$ cat src/rtl/mbc_banked_if.sv
// Backing-store bus between the bank controller and the cartridge memory model.
// The controller drives address/select/strobes/write data; the store answers
// with mem_ready and mem_rdata.
interface mbc_banked_if #(
  parameter int ROM_BANK_BITS = 7,
  parameter int RAM_BANK_BITS = 2
);
  logic [ROM_BANK_BITS+13:0] rom_addr;
  logic [RAM_BANK_BITS+12:0] ram_addr;
  logic                      mem_sel;
  logic                      mem_read;
  logic                      mem_write;
  logic [7:0]                mem_wdata;
  logic                      mem_ready;
  logic [7:0]                mem_rdata;

  modport master (
    output rom_addr, ram_addr, mem_sel, mem_read, mem_write, mem_wdata,
    input  mem_ready, mem_rdata
  );

  modport slave (
    input  rom_addr, ram_addr, mem_sel, mem_read, mem_write, mem_wdata,
    output mem_ready, mem_rdata
  );
endinterface

$ cat src/rtl/mbc_banked.sv
// Parametrised cartridge memory bank controller. Decodes CPU writes into the
// bank-control registers, maps CPU addresses onto ROM / external RAM, and runs
// one outstanding backing-store access at a time with a bounded wait.
module mbc_banked #(
  parameter int ROM_BANK_BITS = 7,
  parameter int RAM_BANK_BITS = 2,
  parameter int TIMEOUT       = 255
) (
  input  logic              clock4,
  input  logic              reset,
  input  logic [15:0]       address,
  input  logic [7:0]        indata,
  input  logic              load,
  input  logic              store,
  output logic [7:0]        outdata,
  output logic              busy,
  output logic              error,
  mbc_banked_if.master      mem
);

  localparam int LO_BITS = (ROM_BANK_BITS < 5) ? ROM_BANK_BITS : 5;
  // The counter holds the cycles already waited, so the last permitted cycle
  // is TIMEOUT-1; firing there gives a strobe exactly TIMEOUT cycles wide.
  localparam logic [7:0] TO_LAST = 8'(TIMEOUT - 1);

  typedef enum logic [1:0] {
    IDLE,
    ROM_RD,
    RAM_RD,
    RAM_WR
  } state_t;

  state_t state_q, state_d;

  // Bank-control registers
  logic               ram_en;
  logic [LO_BITS-1:0] bank_lo;
  logic [1:0]         bank_hi;
  logic               mode;

  // Access datapath registers
  logic [7:0]                wait_cnt;
  logic [ROM_BANK_BITS+13:0] rom_addr_q;
  logic [RAM_BANK_BITS+12:0] ram_addr_q;
  logic                      sel_q;
  logic [7:0]                wdata_q;

  // Decode / control strobes from the FSM
  logic                     is_low;
  logic                     is_ram;
  logic                     reg_wr;
  logic                     ram_off_rd;
  logic                     acc_done;
  logic                     acc_timeout;
  logic                     launch;
  logic [4:0]               lo_wr;
  logic [4:0]               lo_ext;
  logic [6:0]               bank_full;
  logic [ROM_BANK_BITS-1:0] rom_bank;
  logic [RAM_BANK_BITS-1:0] ram_bank;

  assign is_low = ~address[15];
  assign is_ram = (address[15:13] == 3'b101);

  // Zero check is on the full 5-bit field, before any truncation.
  assign lo_wr  = (indata[4:0] == 5'd0) ? 5'd1 : indata[4:0];
  assign lo_ext = 5'(bank_lo);

  assign bank_full = address[14] ? {bank_hi, lo_ext}
                                 : (mode ? {bank_hi, 5'b00000} : 7'd0);
  assign rom_bank  = bank_full[ROM_BANK_BITS-1:0];
  assign ram_bank  = mode ? bank_hi[RAM_BANK_BITS-1:0] : '0;

  assign launch = (state_q == IDLE) && (state_d != IDLE);

  // Next-state and per-cycle control decode
  always_comb begin
    state_d     = state_q;
    reg_wr      = 1'b0;
    ram_off_rd  = 1'b0;
    acc_done    = 1'b0;
    acc_timeout = 1'b0;
    case (state_q)
      IDLE: begin
        if (store) begin
          if (is_low)
            reg_wr = 1'b1;
          else if (is_ram && ram_en)
            state_d = RAM_WR;
        end else if (load) begin
          if (is_low)
            state_d = ROM_RD;
          else if (is_ram) begin
            if (ram_en)
              state_d = RAM_RD;
            else
              ram_off_rd = 1'b1;
          end
        end
      end
      default: begin
        if (mem.mem_ready) begin
          state_d  = IDLE;
          acc_done = 1'b1;
        end else if (wait_cnt == TO_LAST) begin
          state_d     = IDLE;
          acc_timeout = 1'b1;
        end
      end
    endcase
  end

  // FSM state register
  always_ff @(posedge clock4) begin
    if (reset)
      state_q <= IDLE;
    else
      state_q <= state_d;
  end

  // Bank-control register writes from the CPU
  always_ff @(posedge clock4) begin
    if (reset) begin
      ram_en  <= 1'b0;
      bank_lo <= LO_BITS'(1);
      bank_hi <= 2'b00;
      mode    <= 1'b0;
    end else if (reg_wr) begin
      case (address[14:13])
        2'b00:   ram_en  <= (indata[3:0] == 4'hA);
        2'b01:   bank_lo <= lo_wr[LO_BITS-1:0];
        2'b10:   bank_hi <= indata[1:0];
        default: mode    <= indata[0];
      endcase
    end
  end

  // Address/data latch on entry and wait counter during an access
  always_ff @(posedge clock4) begin
    if (reset) begin
      wait_cnt   <= '0;
      rom_addr_q <= '0;
      ram_addr_q <= '0;
      sel_q      <= 1'b0;
      wdata_q    <= '0;
    end else if (launch) begin
      wait_cnt <= '0;
      if (state_d == ROM_RD) begin
        sel_q      <= 1'b0;
        rom_addr_q <= {rom_bank, address[13:0]};
      end else begin
        sel_q      <= 1'b1;
        ram_addr_q <= {ram_bank, address[12:0]};
        if (state_d == RAM_WR)
          wdata_q <= indata;
      end
    end else if ((state_q != IDLE) && !acc_done && !acc_timeout) begin
      wait_cnt <= wait_cnt + 8'd1;
    end
  end

  // Read data and sticky error
  always_ff @(posedge clock4) begin
    if (reset) begin
      outdata <= 8'hFF;
      error   <= 1'b0;
    end else begin
      if (ram_off_rd)
        outdata <= 8'hFF;
      if (acc_done && (state_q != RAM_WR))
        outdata <= mem.mem_rdata;
      if (acc_timeout) begin
        error <= 1'b1;
        if (state_q != RAM_WR)
          outdata <= 8'hFF;
      end
    end
  end

  assign busy          = (state_q != IDLE);
  assign mem.mem_read  = (state_q == ROM_RD) || (state_q == RAM_RD);
  assign mem.mem_write = (state_q == RAM_WR);
  assign mem.mem_sel   = sel_q;
  assign mem.rom_addr  = rom_addr_q;
  assign mem.ram_addr  = ram_addr_q;
  assign mem.mem_wdata = wdata_q;

endmodule

$ cat src/flat_wrapper.sv
// flat-port wrapper written by rule: the top's interface ports become plain ports
module mbc_banked_flat 
#(
  parameter int ROM_BANK_BITS = 7,
  parameter int RAM_BANK_BITS = 2,
  parameter int TIMEOUT       = 255
)
  (clock4, reset, address, indata, load, store, outdata, busy, error, mem_rom_addr, mem_ram_addr, mem_mem_sel, mem_mem_read, mem_mem_write, mem_mem_wdata, mem_mem_ready, mem_mem_rdata);
  mbc_banked_if #(.ROM_BANK_BITS(ROM_BANK_BITS), .RAM_BANK_BITS(RAM_BANK_BITS)) mem_i ();
  input  logic clock4;
  input  logic reset;
  input  logic [15:0] address;
  input  logic [7:0] indata;
  input  logic load;
  input  logic store;
  output logic [7:0] outdata;
  output logic busy;
  output logic error;
  output wire logic [$bits(mem_i.rom_addr)-1:0] mem_rom_addr;
  output wire logic [$bits(mem_i.ram_addr)-1:0] mem_ram_addr;
  output wire logic [$bits(mem_i.mem_sel)-1:0] mem_mem_sel;
  output wire logic [$bits(mem_i.mem_read)-1:0] mem_mem_read;
  output wire logic [$bits(mem_i.mem_write)-1:0] mem_mem_write;
  output wire logic [$bits(mem_i.mem_wdata)-1:0] mem_mem_wdata;
  input wire logic [$bits(mem_i.mem_ready)-1:0] mem_mem_ready;
  input wire logic [$bits(mem_i.mem_rdata)-1:0] mem_mem_rdata;
  assign mem_rom_addr = mem_i.rom_addr;
  assign mem_ram_addr = mem_i.ram_addr;
  assign mem_mem_sel = mem_i.mem_sel;
  assign mem_mem_read = mem_i.mem_read;
  assign mem_mem_write = mem_i.mem_write;
  assign mem_mem_wdata = mem_i.mem_wdata;
  assign mem_i.mem_ready = mem_mem_ready;
  assign mem_i.mem_rdata = mem_mem_rdata;
  mbc_banked #(.ROM_BANK_BITS(ROM_BANK_BITS), .RAM_BANK_BITS(RAM_BANK_BITS), .TIMEOUT(TIMEOUT)) u_core (.clock4(clock4), .reset(reset), .address(address), .indata(indata), .load(load), .store(store), .outdata(outdata), .busy(busy), .error(error), .mem(mem_i));
endmodule
$ cat config.mk
export PLATFORM = asap7
export DESIGN_NAME = mbc_banked_flat
export DESIGN_NICKNAME = d
export VERILOG_FILES = /design/src/rtl/mbc_banked_if.sv /design/src/rtl/mbc_banked.sv /design/src/flat_wrapper.sv
export SDC_FILE = /design/constraint.sdc
export NUM_CORES = 1
export LEC_CHECK = 0
export BUFFER_PORTS_ARGS = -buffer_cell BUFx2_ASAP7_75t_R
export CORE_UTILIZATION = 49
export CORNER = BC
export CTS_CLUSTER_DIAMETER = 20
export DETAILED_ROUTE_END_ITERATION = 6
export HOLD_SLACK_MARGIN = 6.0
export PLACE_DENSITY = 0.79
export SLEW_MARGIN = 10
export SYNTH_ARGS = -nofsm -noshare
export SYNTH_HDL_FRONTEND = slang
export SYNTH_SLANG_ARGS = --single-unit
$ cat constraint.sdc
# times in ps, capacitances in fF
create_clock -name clock4 -period 170 [get_ports clock4]
set_input_delay 8.5 -clock clock4 [delete_from_list [all_inputs] [get_ports clock4]]
set_output_delay 8.5 -clock clock4 [all_outputs]
set_load 1 [all_outputs]
Word-level counts from Yosys, hierarchy flattened
Index checks and enable logic that the tools add are counted.

Output and inout port bits: 57. Word-level logic and storage cells: 81. Input bits: 37. Register bits: 73.

Multiplexer cells: 33. Add/subtract/negate cells: 1. Bitwise logic cells: 2. Equality and inequality tests: 11. Reductions and logical operators: 22.

Operator list (count): $mux W8 (4); $mux W2 (11); $mux W1 (15); $mux W7 (2); $reduce_and A2 Y1 (6); $add A8 B1 Y8 const B (1); $eq A2 B2 Y1 const B (4); $eq A8 B8 Y1 const B (1); $eq A2 B1 Y1 const B (3); $logic_and A1 B1 Y1 (5); $logic_not A5 Y1 (1); $mux W5 (1); $eq A4 B4 Y1 const B (1); $logic_not A2 Y1 (2); $reduce_bool A2 Y1 (2); $eq A3 B3 Y1 const B (1); $reduce_and A3 Y1 (1); $reduce_or A3 Y1 (1); $logic_not A1 Y1 (2); $ne A2 B2 Y1 const B (1); $not A1 Y1 (2); $reduce_or A2 Y1 (1); $logic_or A1 B1 Y1 (1).

Depth between registers and ports, before layout
Gate-level depths: netlist of the first run.

Depth in word-level cells: 10. Depth in mapped cells: 7.

Worst setup path before layout of the first run
Ideal clock, no wire load.

Path kind: register -> register. Start: register u_core.state_q[0]. End: register u_core.rom_addr_q[18], in the netlist u_core.mem.rom_addr[18]. Required time: 156.1 ps. Stages on the path, launching flop included: 8. Arrival time: 171.8 ps. Setup slack: -15.7 ps. Setup time: 13.9 ps. Path buffers: 2. Path through: DFFHQNx1 AND2x4 INVx5 OR4x1 BUFx6f BUFx4f OR3x1 AOI21x1.

Word-level cells in the longest chain between the ends: 9.

Ends and longest elaborated chain: from (decl) (RTL line mbc_banked.sv:33) `state_t state_q, state_d;`; from (signal assigned) (RTL line mbc_banked.sv:118) `state_q <= state_d;`; $mux W2 (RTL line mbc_banked.sv:94) `if (ram_en)`; $mux W2 (RTL line mbc_banked.sv:93) `else if (is_ram) begin`; $mux W2 (RTL line mbc_banked.sv:91) `if (is_low)`; $mux W2 (RTL line mbc_banked.sv:90) `end else if (load) begin`; $mux W2 (RTL line mbc_banked.sv:85) `if (store) begin`; $mux W2 (RTL line mbc_banked.sv:83) `case (state_q)`; $reduce_bool A2 Y1 (RTL line mbc_banked.sv:74) `assign launch = (state_q == IDLE) && (state_d != IDLE);`; $logic_and A1 B1 Y1 (RTL line mbc_banked.sv:74); $reduce_and A2 Y1 (no line) (*); to (signal assigned) (RTL line mbc_banked.sv:150) `rom_addr_q <= {rom_bank, address[13:0]};`; to (decl) (RTL line mbc_banked.sv:43) `logic [ROM_BANK_BITS+13:0] rom_addr_q;`.

Mark *: on every way between the ends. The rest lies on a longest branch, timed or not. A chain may end at the register's enable or synchronous reset.

Worst setup path in the final report of the first run
Start: register u_core.state_q[0]. End: register u_core.outdata[3].

Word-level cells in the longest chain between the ends: 6.

Ends and longest elaborated chain: $logic_not A2 Y1 (RTL line mbc_banked.sv:83); $mux W1 (RTL line mbc_banked.sv:83); $mux W8 / $logic_and A1 B1 Y1 (equally long branches) (RTL line mbc_banked.sv:168, mbc_banked.sv:170); $mux W8 (RTL line mbc_banked.sv:170) `if (acc_done && (state_q != RAM_WR))`; $mux W8 (RTL line mbc_banked.sv:174) `if (state_q != RAM_WR)`; $mux W8 (*) (RTL line mbc_banked.sv:172) `if (acc_timeout) begin`; to (signal assigned) (RTL line mbc_banked.sv:171) `outdata <= mem.mem_rdata;`; to (decl) (RTL line mbc_banked.sv:15) `output logic [7:0] outdata,`.

Marked as above.

==> impl_metrics.tcl, run 1 <==
set metrics [dict create \
    post_dp_cell_area_um2 56.29 \
    area_delta_synth_final_pct 38.74 \
    tightest_slew_ps 78.66 \
    clk_transition_reported_paths_ps 30 \
    setup_repair_after_global_routing_missed_its_margin "yes" \
    synthesis.instances 359 \
    port_buffers 93 \
    viasPerCell 6.452 \
    power.ir.vdd_worst_mv 5.804 \
    setup.worst_path.class "reg2reg" \
    leakagePower_uw 0.04572 \
    shortest_clock_period_the_worst_path_allows_after_layout_ps 173.0 \
    max_cap_viol_count 0 \
    hold_path.startpoint "indata[2]" \
    hold_slack_ps 6.353 \
    setup_viol_count_final 13 \
    total_congestion_overflow 0 \
    synth_cell_type_count 31 \
    crit-reg2reg-launch "u_core.state_q[0]" \
    gp_routability_congestion 0.5528 \
    synth-seq-area-share_pct 45.29 \
    total_stage_count_of_the_critical_path 5 \
    post_synth_instance_area_um2 47.01 \
    placementRows 35 \
    yosysWarningCount 1 \
    clock_tree_from_tritoncts "built" \
    synth_seq_cells 73 \
    cp_data_arrival_time_ps 213 \
    number_of_hold_violations_in_the_final_report 0 \
    fmaxAchievable_ghz 5.781 \
    cp_cell_sequence "BUFx6f, AO21x2, OR5x1, OAI21x1, AO21x1" \
    status "finished, violations left" \
    number_of_clock_buffers_inserted_by_tritoncts 9 \
    place_ws_ps -8.618 \
    route.antenna.remaining_nets 0 \
    detail_route.drc_violations 0 \
    critical_path.top_delay_family "compound AO/OA/AOI/OAI gates" \
    crit_path_end_kind "flop" \
    worst_path_max_delay_cell "DFFHQNx2_ASAP7_75t_R" \
    largest_net_degree_at_the_start_of_global_routing 48 \
    worst-path-max-fanout 8 \
    core_um2 91.85 \
    die_width_um 11.79 \
    cts_buffer_depth 2 \
    slew-limit-headroom_pct 75.42 \
    pwr_density_cell_nw_per_um2 19150 \
    number_of_global_route_vias_before_repair 3845 \
    globalRouteTotalUtil_pct 9.812 \
    insertedDiodeCount 0 \
    clockRootBuffer "BUFx2_ASAP7_75t_R" \
    hold_path_class "in2reg" \
    timing.rr.end "u_core.outdata[3]" \
    postSynthNetCount 396 \
    firstDrtPassIters 4 \
    first_iter_violations 119 \
    layoutNonFillerInstCount 630 \
    initial_core_util_pct 51.17 \
    final_cell_area_um2 65.22 \
    crit_buf_inv 1 \
    grt_pass1_wl_mm 1.752 \
    syn-mean-instance-area_um2 0.1309 \
    critical_path.startpoint_type "flop" \
    reg2reg_depth 5 \
    post-place-cells 525 \
    worst_ep_required_time_ps 210 \
    hold_depth 5 \
    layout-drive-gt1-share_pct 55.36 \
    tritoncts_num_sinks 73 \
    worst_skew_pair.late_latency_ps 48 \
    top_level_ports 94 \
    detail_route.wirelength_mm 1.107 \
    fin_skew_ps 5.028 \
    route.vias.total 4065 \
    final.setup.worst_slack_ps -2.980 \
    slew_viol_final 0 \
    htreeDepth 3 \
    critPathMaxStageDelay_ps 48 \
    setup.reg_to_reg.worst_slack_ps -3 \
    fp.dieH_um 11.79 \
    violated_checks "setup timing" \
    worst_min_delay_path_endpoint "u_core.ram_en" \
    fp.dieArea_um2 139.1 \
    final_nets 592 \
    detail_route.wl_per_cell_um 1.757 \
    hpwlAfterDp_um 725.3 \
    part_of_the_cycle_the_worst_path_needs_pct 101.8 \
]
## synth_stat cells
master	count	area share [%]
AND2x2_ASAP7_75t_R	7	1.3
AND2x4_ASAP7_75t_R	1	0.31
AND3x1_ASAP7_75t_R	7	1.3
AND4x2_ASAP7_75t_R	2	0.50
AND5x1_ASAP7_75t_R	1	0.25
AND5x2_ASAP7_75t_R	1	0.62
AO21x1_ASAP7_75t_R	33	6.1
AO221x1_ASAP7_75t_R	8	2.5
AO32x1_ASAP7_75t_R	1	0.25
AOI211x1_ASAP7_75t_R	2	0.74
AOI21x1_ASAP7_75t_R	11	2.7
BUFx12f_ASAP7_75t_R	1	0.56
BUFx2_ASAP7_75t_R	15	2.3
BUFx3_ASAP7_75t_R	2	0.37
BUFx4f_ASAP7_75t_R	1	0.25
BUFx6f_ASAP7_75t_R	2	0.62
DFFHQNx1_ASAP7_75t_R	73	45
INVx1_ASAP7_75t_R	68	6.3
INVx5_ASAP7_75t_R	1	0.22
NAND2x1_ASAP7_75t_R	20	3.7
NAND2x2_ASAP7_75t_R	1	0.31
NOR2x1_ASAP7_75t_R	3	0.56
OA211x2_ASAP7_75t_R	42	10
OA21x2_ASAP7_75t_R	4	0.87
OAI21x1_ASAP7_75t_R	4	0.99
OR2x2_ASAP7_75t_R	15	2.8
OR2x4_ASAP7_75t_R	7	1.7
OR3x1_ASAP7_75t_R	10	1.9
OR4x1_ASAP7_75t_R	6	1.3
OR5x1_ASAP7_75t_R	6	1.5
XOR2x2_ASAP7_75t_R	4	1.4
## where the power goes
group          internal [uW]  switching, uW
sequential               658           5.51
clock                    183            235
combinational           91.9           75.1
## metrics by stage
step           TNS [ps]  util [%]  total power [uW]
2_1_floorplan    -184.0         -             760.9
3_3_place_gp     -57.71     61.29             803.0
3_5_place_dp     -87.27     61.29             803.9
4_1_cts          -43.85     69.84              1237
5_1_grt          -120.4     71.00              1278
6_report         -26.45     71.00              1249
## how the worst max path moves through the flow
stage,end,slack [ps],from
after detailed placement,u_core.outdata[5],-9,u_core.state_q[0]
after CTS,u_core.outdata[3],-4,u_core.state_q[0]
final,u_core.outdata[3],-3,u_core.state_q[0]
after floorplan,u_core.mem.rom_addr[10],-10,u_core.state_q[1]
after global routing,u_core.outdata[3],-8,u_core.state_q[0]
after global placement,u_core.outdata[5],-6,u_core.state_q[0]
## sequential cells by signal (all words and copies together) (netlist names), 2 cells and up
name	count
u_core.mem.mem_wdata	8
u_core.state_q	2
u_core.wait_cnt	8
u_core.mem.ram_addr	15
u_core.bank_lo	5
u_core.bank_hi	2
u_core.outdata	8
u_core.mem.rom_addr	21
## cell usage in the layout, fill, tap and decap left out, types with 3 or more instances in the layout
cell / count
AND2x2_ASAP7_75t_R: 7
OA21x2_ASAP7_75t_R: 4
BUFx6f_ASAP7_75t_R: 8
BUFx2_ASAP7_75t_R: 183
OR2x2_ASAP7_75t_R: 15
NAND2x1_ASAP7_75t_R: 19
DFFHQNx1_ASAP7_75t_R: 72
XOR2x2_ASAP7_75t_R: 4
OR3x1_ASAP7_75t_R: 10
OR5x1_ASAP7_75t_R: 6
NOR2x1_ASAP7_75t_R: 3
AO221x1_ASAP7_75t_R: 8
BUFx3_ASAP7_75t_R: 23
OAI21x1_ASAP7_75t_R: 4
AND3x1_ASAP7_75t_R: 7
OA211x2_ASAP7_75t_R: 42
OR2x6_ASAP7_75t_R: 7
AO21x1_ASAP7_75t_R: 32
OR4x1_ASAP7_75t_R: 6
NAND2x2_ASAP7_75t_R: 3
AOI21x1_ASAP7_75t_R: 11
INVx1_ASAP7_75t_R: 68
## cells by family after synthesis
kind of cell              after synthesis  synth area share (%)
AOI/OAI and AO/OA                     105                 24.63
buffers and inverters                  90                 10.67
and+or+nand+nor                        87                 18.05
DFF                                    73                 45.29
xor gates and xnor gates                4                 1.365
## repair_timing
item                                    4_1_cts  5_1_grt
resized for setup                             6       10
endpoints found under the setup margin       17       53
hold endpoints to repair                     66        0
pin swaps                                     4        6
setup buffers                                 2        5
gates cloned                                  0        2
hold buffers                                 81        0
## metal layers
layer  part of all wire [%]  vias up  wire length [um]  GRT usage (%)
M2                       34     2115               374          20.13
M6                        0        0                 0              0
M3                       48      272               535          20.05
M7                        0        -                 0              0
M4                       11       71               127          3.110
M1                        -     1607                 -              -
M5                      6.3        0                70          4.693
## layout make-up
type	count	area (um^2)
clock buffer	13	1.312
clock inverter	3	0.2479
fill	432	26.64
inverter	69	3.076
multi-input combinational	197	21.33
sequential	73	21.30
tap	70	2.041
timing repair buffer	205	15.91
## worst min-delay path, cell delays in order
cell and delay, ps:
BUFx2_ASAP7_75t_R 10, BUFx2_ASAP7_75t_R 13, BUFx2_ASAP7_75t_R 14, OR5x1_ASAP7_75t_R 16, AOI21x1_ASAP7_75t_R 7
(Power assumes the default switching activity.)
==> inputs of run 2 (changes only) <==
Settings changed: TNS_END_PERCENT from default to 30.
==> run 2 against run 1 <==
Fmax shrank 0.34%; clock skew decreased by 1.1 ps; combinational power down 3%; highest routed layer unchanged; the flow still finishes with violations (setup timing); clock power grew 15%; critical endpoint is now u_core.mem.rom_addr[2]; critical path depth grew 1.
==> impl_metrics.tcl, run 2 (synthesized netlist as in run 1, its figures left out) <==
set metrics [dict create \
    timing.rr.end "u_core.mem.rom_addr[2]" \
    clk_transition_reported_paths_ps 24 \
    tritoncts_num_sinks 73 \
    layoutNonFillerInstCount 630 \
    worst_path_max_delay_cell "DFFHQNx2_ASAP7_75t_R" \
    power.share.sequential_pct 50.9 \
    post-place-cells 527 \
    cts_buffer_depth 2 \
    slew_viol_final 0 \
    p_sw_uw 300.3 \
    placementRows 35 \
    number_of_hold_violations_in_the_final_report 0 \
    layout-drive-gt1-share_pct 55.00 \
    firstDrtPassIters 4 \
    hpwlAfterDp_um 718.1 \
    layout.cells.most_common "BUFx2_ASAP7_75t_R" \
    worst_ep_required_time_ps 216 \
    initial_core_util_pct 51.17 \
    switching_share_pct 23.02 \
    tightest_slew_ps 57.39 \
    setup_tns_final_ps -38.13 \
    crit_buf_inv 2 \
    clockRootBuffer "BUFx2_ASAP7_75t_R" \
    fp.dieArea_um2 139.1 \
    port_buffers 93 \
    combPwrFrac_pct 12.4 \
    setup_repair_after_global_routing_missed_its_margin "yes" \
    viasPerCell 6.403 \
    final.setup.worst_slack_ps -3.577 \
    worst_min_delay_path_endpoint "u_core.ram_en" \
    wirelength_m2_um 357 \
    crit_path_end_kind "flop" \
    hold_depth 5 \
    critPathMaxStageDelay_ps 46 \
    largest_register_ff_count 21 \
    htreeDepth 3 \
    final_nets 593 \
    total_congestion_overflow 0 \
    setup.worst_path.class "reg2reg" \
    worst_skew_pair.late_latency_ps 46 \
    m4RoutedLength_um 137 \
    gp_routability_congestion 0.5635 \
    setup.reg_to_reg.worst_slack_ps -4 \
    pwr_density_cell_nw_per_um2 20000 \
    internal_power_uw 1004 \
    hold_slack_ps 10.06 \
    hold_path_class "in2reg" \
    worst-path-max-fanout 13 \
    reg2reg_depth 6 \
    critical_path.startpoint_type "flop" \
    cp_cell_sequence "AND2x4, INVx5, OR4x1, BUFx6f, OR2x4, OA211x2" \
    status "finished, violations left" \
    leakagePower_uw 0.04561 \
    place_ws_ps -11.40 \
    setup_viol_count_final 15 \
    power.ir.vdd_worst_mv 8.003 \
    part_of_the_cycle_the_worst_path_needs_pct 102.1 \
    max_cap_viol_count 0 \
    violated_checks "setup timing" \
    core_um2 91.85 \
    worstSetupStartpoint "u_core.state_q[0]" \
    clock_tree_from_tritoncts "built" \
    critical_path.top_delay_family "simple AND/OR/NAND/NOR gates" \
    total_stage_count_of_the_critical_path 6 \
    detail_route.wirelength_mm 1.050 \
    die_width_um 11.79 \
    number_of_global_route_vias_before_repair 3942 \
    clockPowerShare_pct 36.7 \
    fp.dieH_um 11.79 \
    first_iter_violations 78 \
    fin_skew_ps 3.960 \
    largest_net_degree_at_the_start_of_global_routing 38 \
    layout.cells.most_common_list "183 x BUFx2_ASAP7_75t_R, 72 x DFFHQNx1_ASAP7_75t_R, 68 x INVx1_ASAP7_75t_R, 42 x OA211x2_ASAP7_75t_R, 32 x AO21x1_ASAP7_75t_R" \
    grt_pass1_wl_mm 1.720 \
    fmaxAchievable_ghz 5.761 \
    route.vias.total 4034 \
    insertedDiodeCount 0 \
    detail_route.drc_violations 0 \
    globalRouteTotalUtil_pct 9.517 \
    slew-limit-headroom_pct 82.06 \
    crit-reg2reg-launch "u_core.state_q[0]" \
    m3_wirelength_um 498 \
    detail_route.wl_per_cell_um 1.667 \
    top_level_ports 94 \
    cp_data_arrival_time_ps 219 \
    route.antenna.remaining_nets 0 \
    number_of_clock_buffers_inserted_by_tritoncts 9 \
    shortest_clock_period_the_worst_path_allows_after_layout_ps 173.6 \
    hold_path.startpoint "indata[2]" \
    area_delta_synth_final_pct 38.77 \
]
-- run 2: cell count changes in the layout (fill, tap and decap cells not counted), sizes merged --
cell / delta
XOR2: +1
BUF: +3
INV: -3
NAND2: -1
-- run 2: worst max-delay path by stage --
stage | to | slack, ps
final | u_core.mem.rom_addr[2] | -4
after global routing | mem_mem_read | -10
after CTS | u_core.outdata[7] | -6
after detailed placement | u_core.outdata[2] | -11
after global placement | u_core.outdata[2] | -7
after floorplan | u_core.mem.rom_addr[10] | -10
-- run 2: routing by layer --
layer	share of wire, %	global-route usage (%)	vias to the layer above
M1	-	-	1607
M4	13	4.012	73
M6	0	0	0
M7	0	0	-
M3	47	18.38	281
M5	5.3	3.730	0
M2	34	20.64	2073
-- run 2: final cells by class --
cell class | instances | area [um^2]
clock buffer | 15 | 1.823
fill | 442 | 26.62
inverter | 69 | 3.076
multi-input combinational | 197 | 20.95
sequential | 73 | 21.30
tap | 70 | 2.041
timing repair buffer | 206 | 16.04
-- run 2: worst min-delay path, stage by stage --
cell and delay, ps:
BUFx2_ASAP7_75t_R 10, BUFx2_ASAP7_75t_R 13, BUFx2_ASAP7_75t_R 15, OR5x1_ASAP7_75t_R 16
AOI21x1_ASAP7_75t_R 7
-- run 2: power groups by stage --
stage,Combinational [uW],Clock [uW],Sequential (uW)
floorplan,71.0,0,689
CTS,157,477,663
finish,162,479,663
detailed placement,116,0,690
global placement,114,0,690
global route,169,497,664
-- run 2: per-stage QoR --
step / total power, uW / cell area, um^2 / utilization (%)
finish: 1304 / 65.23 / 71.02
global placement: 804.1 / 56.53 / 61.54
CTS: 1298 / 64.53 / 70.25
detailed placement: 805.5 / 56.53 / 61.54
global route: 1331 / 65.23 / 71.02
floorplan: 760.3 / 47.11 / -
-- run 2: timing repair --
action,in CTS,in global routing
pin swaps,4,18
setup endpoints to repair,17,44
hold buffers,78,2
gates resized for setup,3,6
setup buffers,3,4
hold endpoints to repair,63,2
cloned,1,0
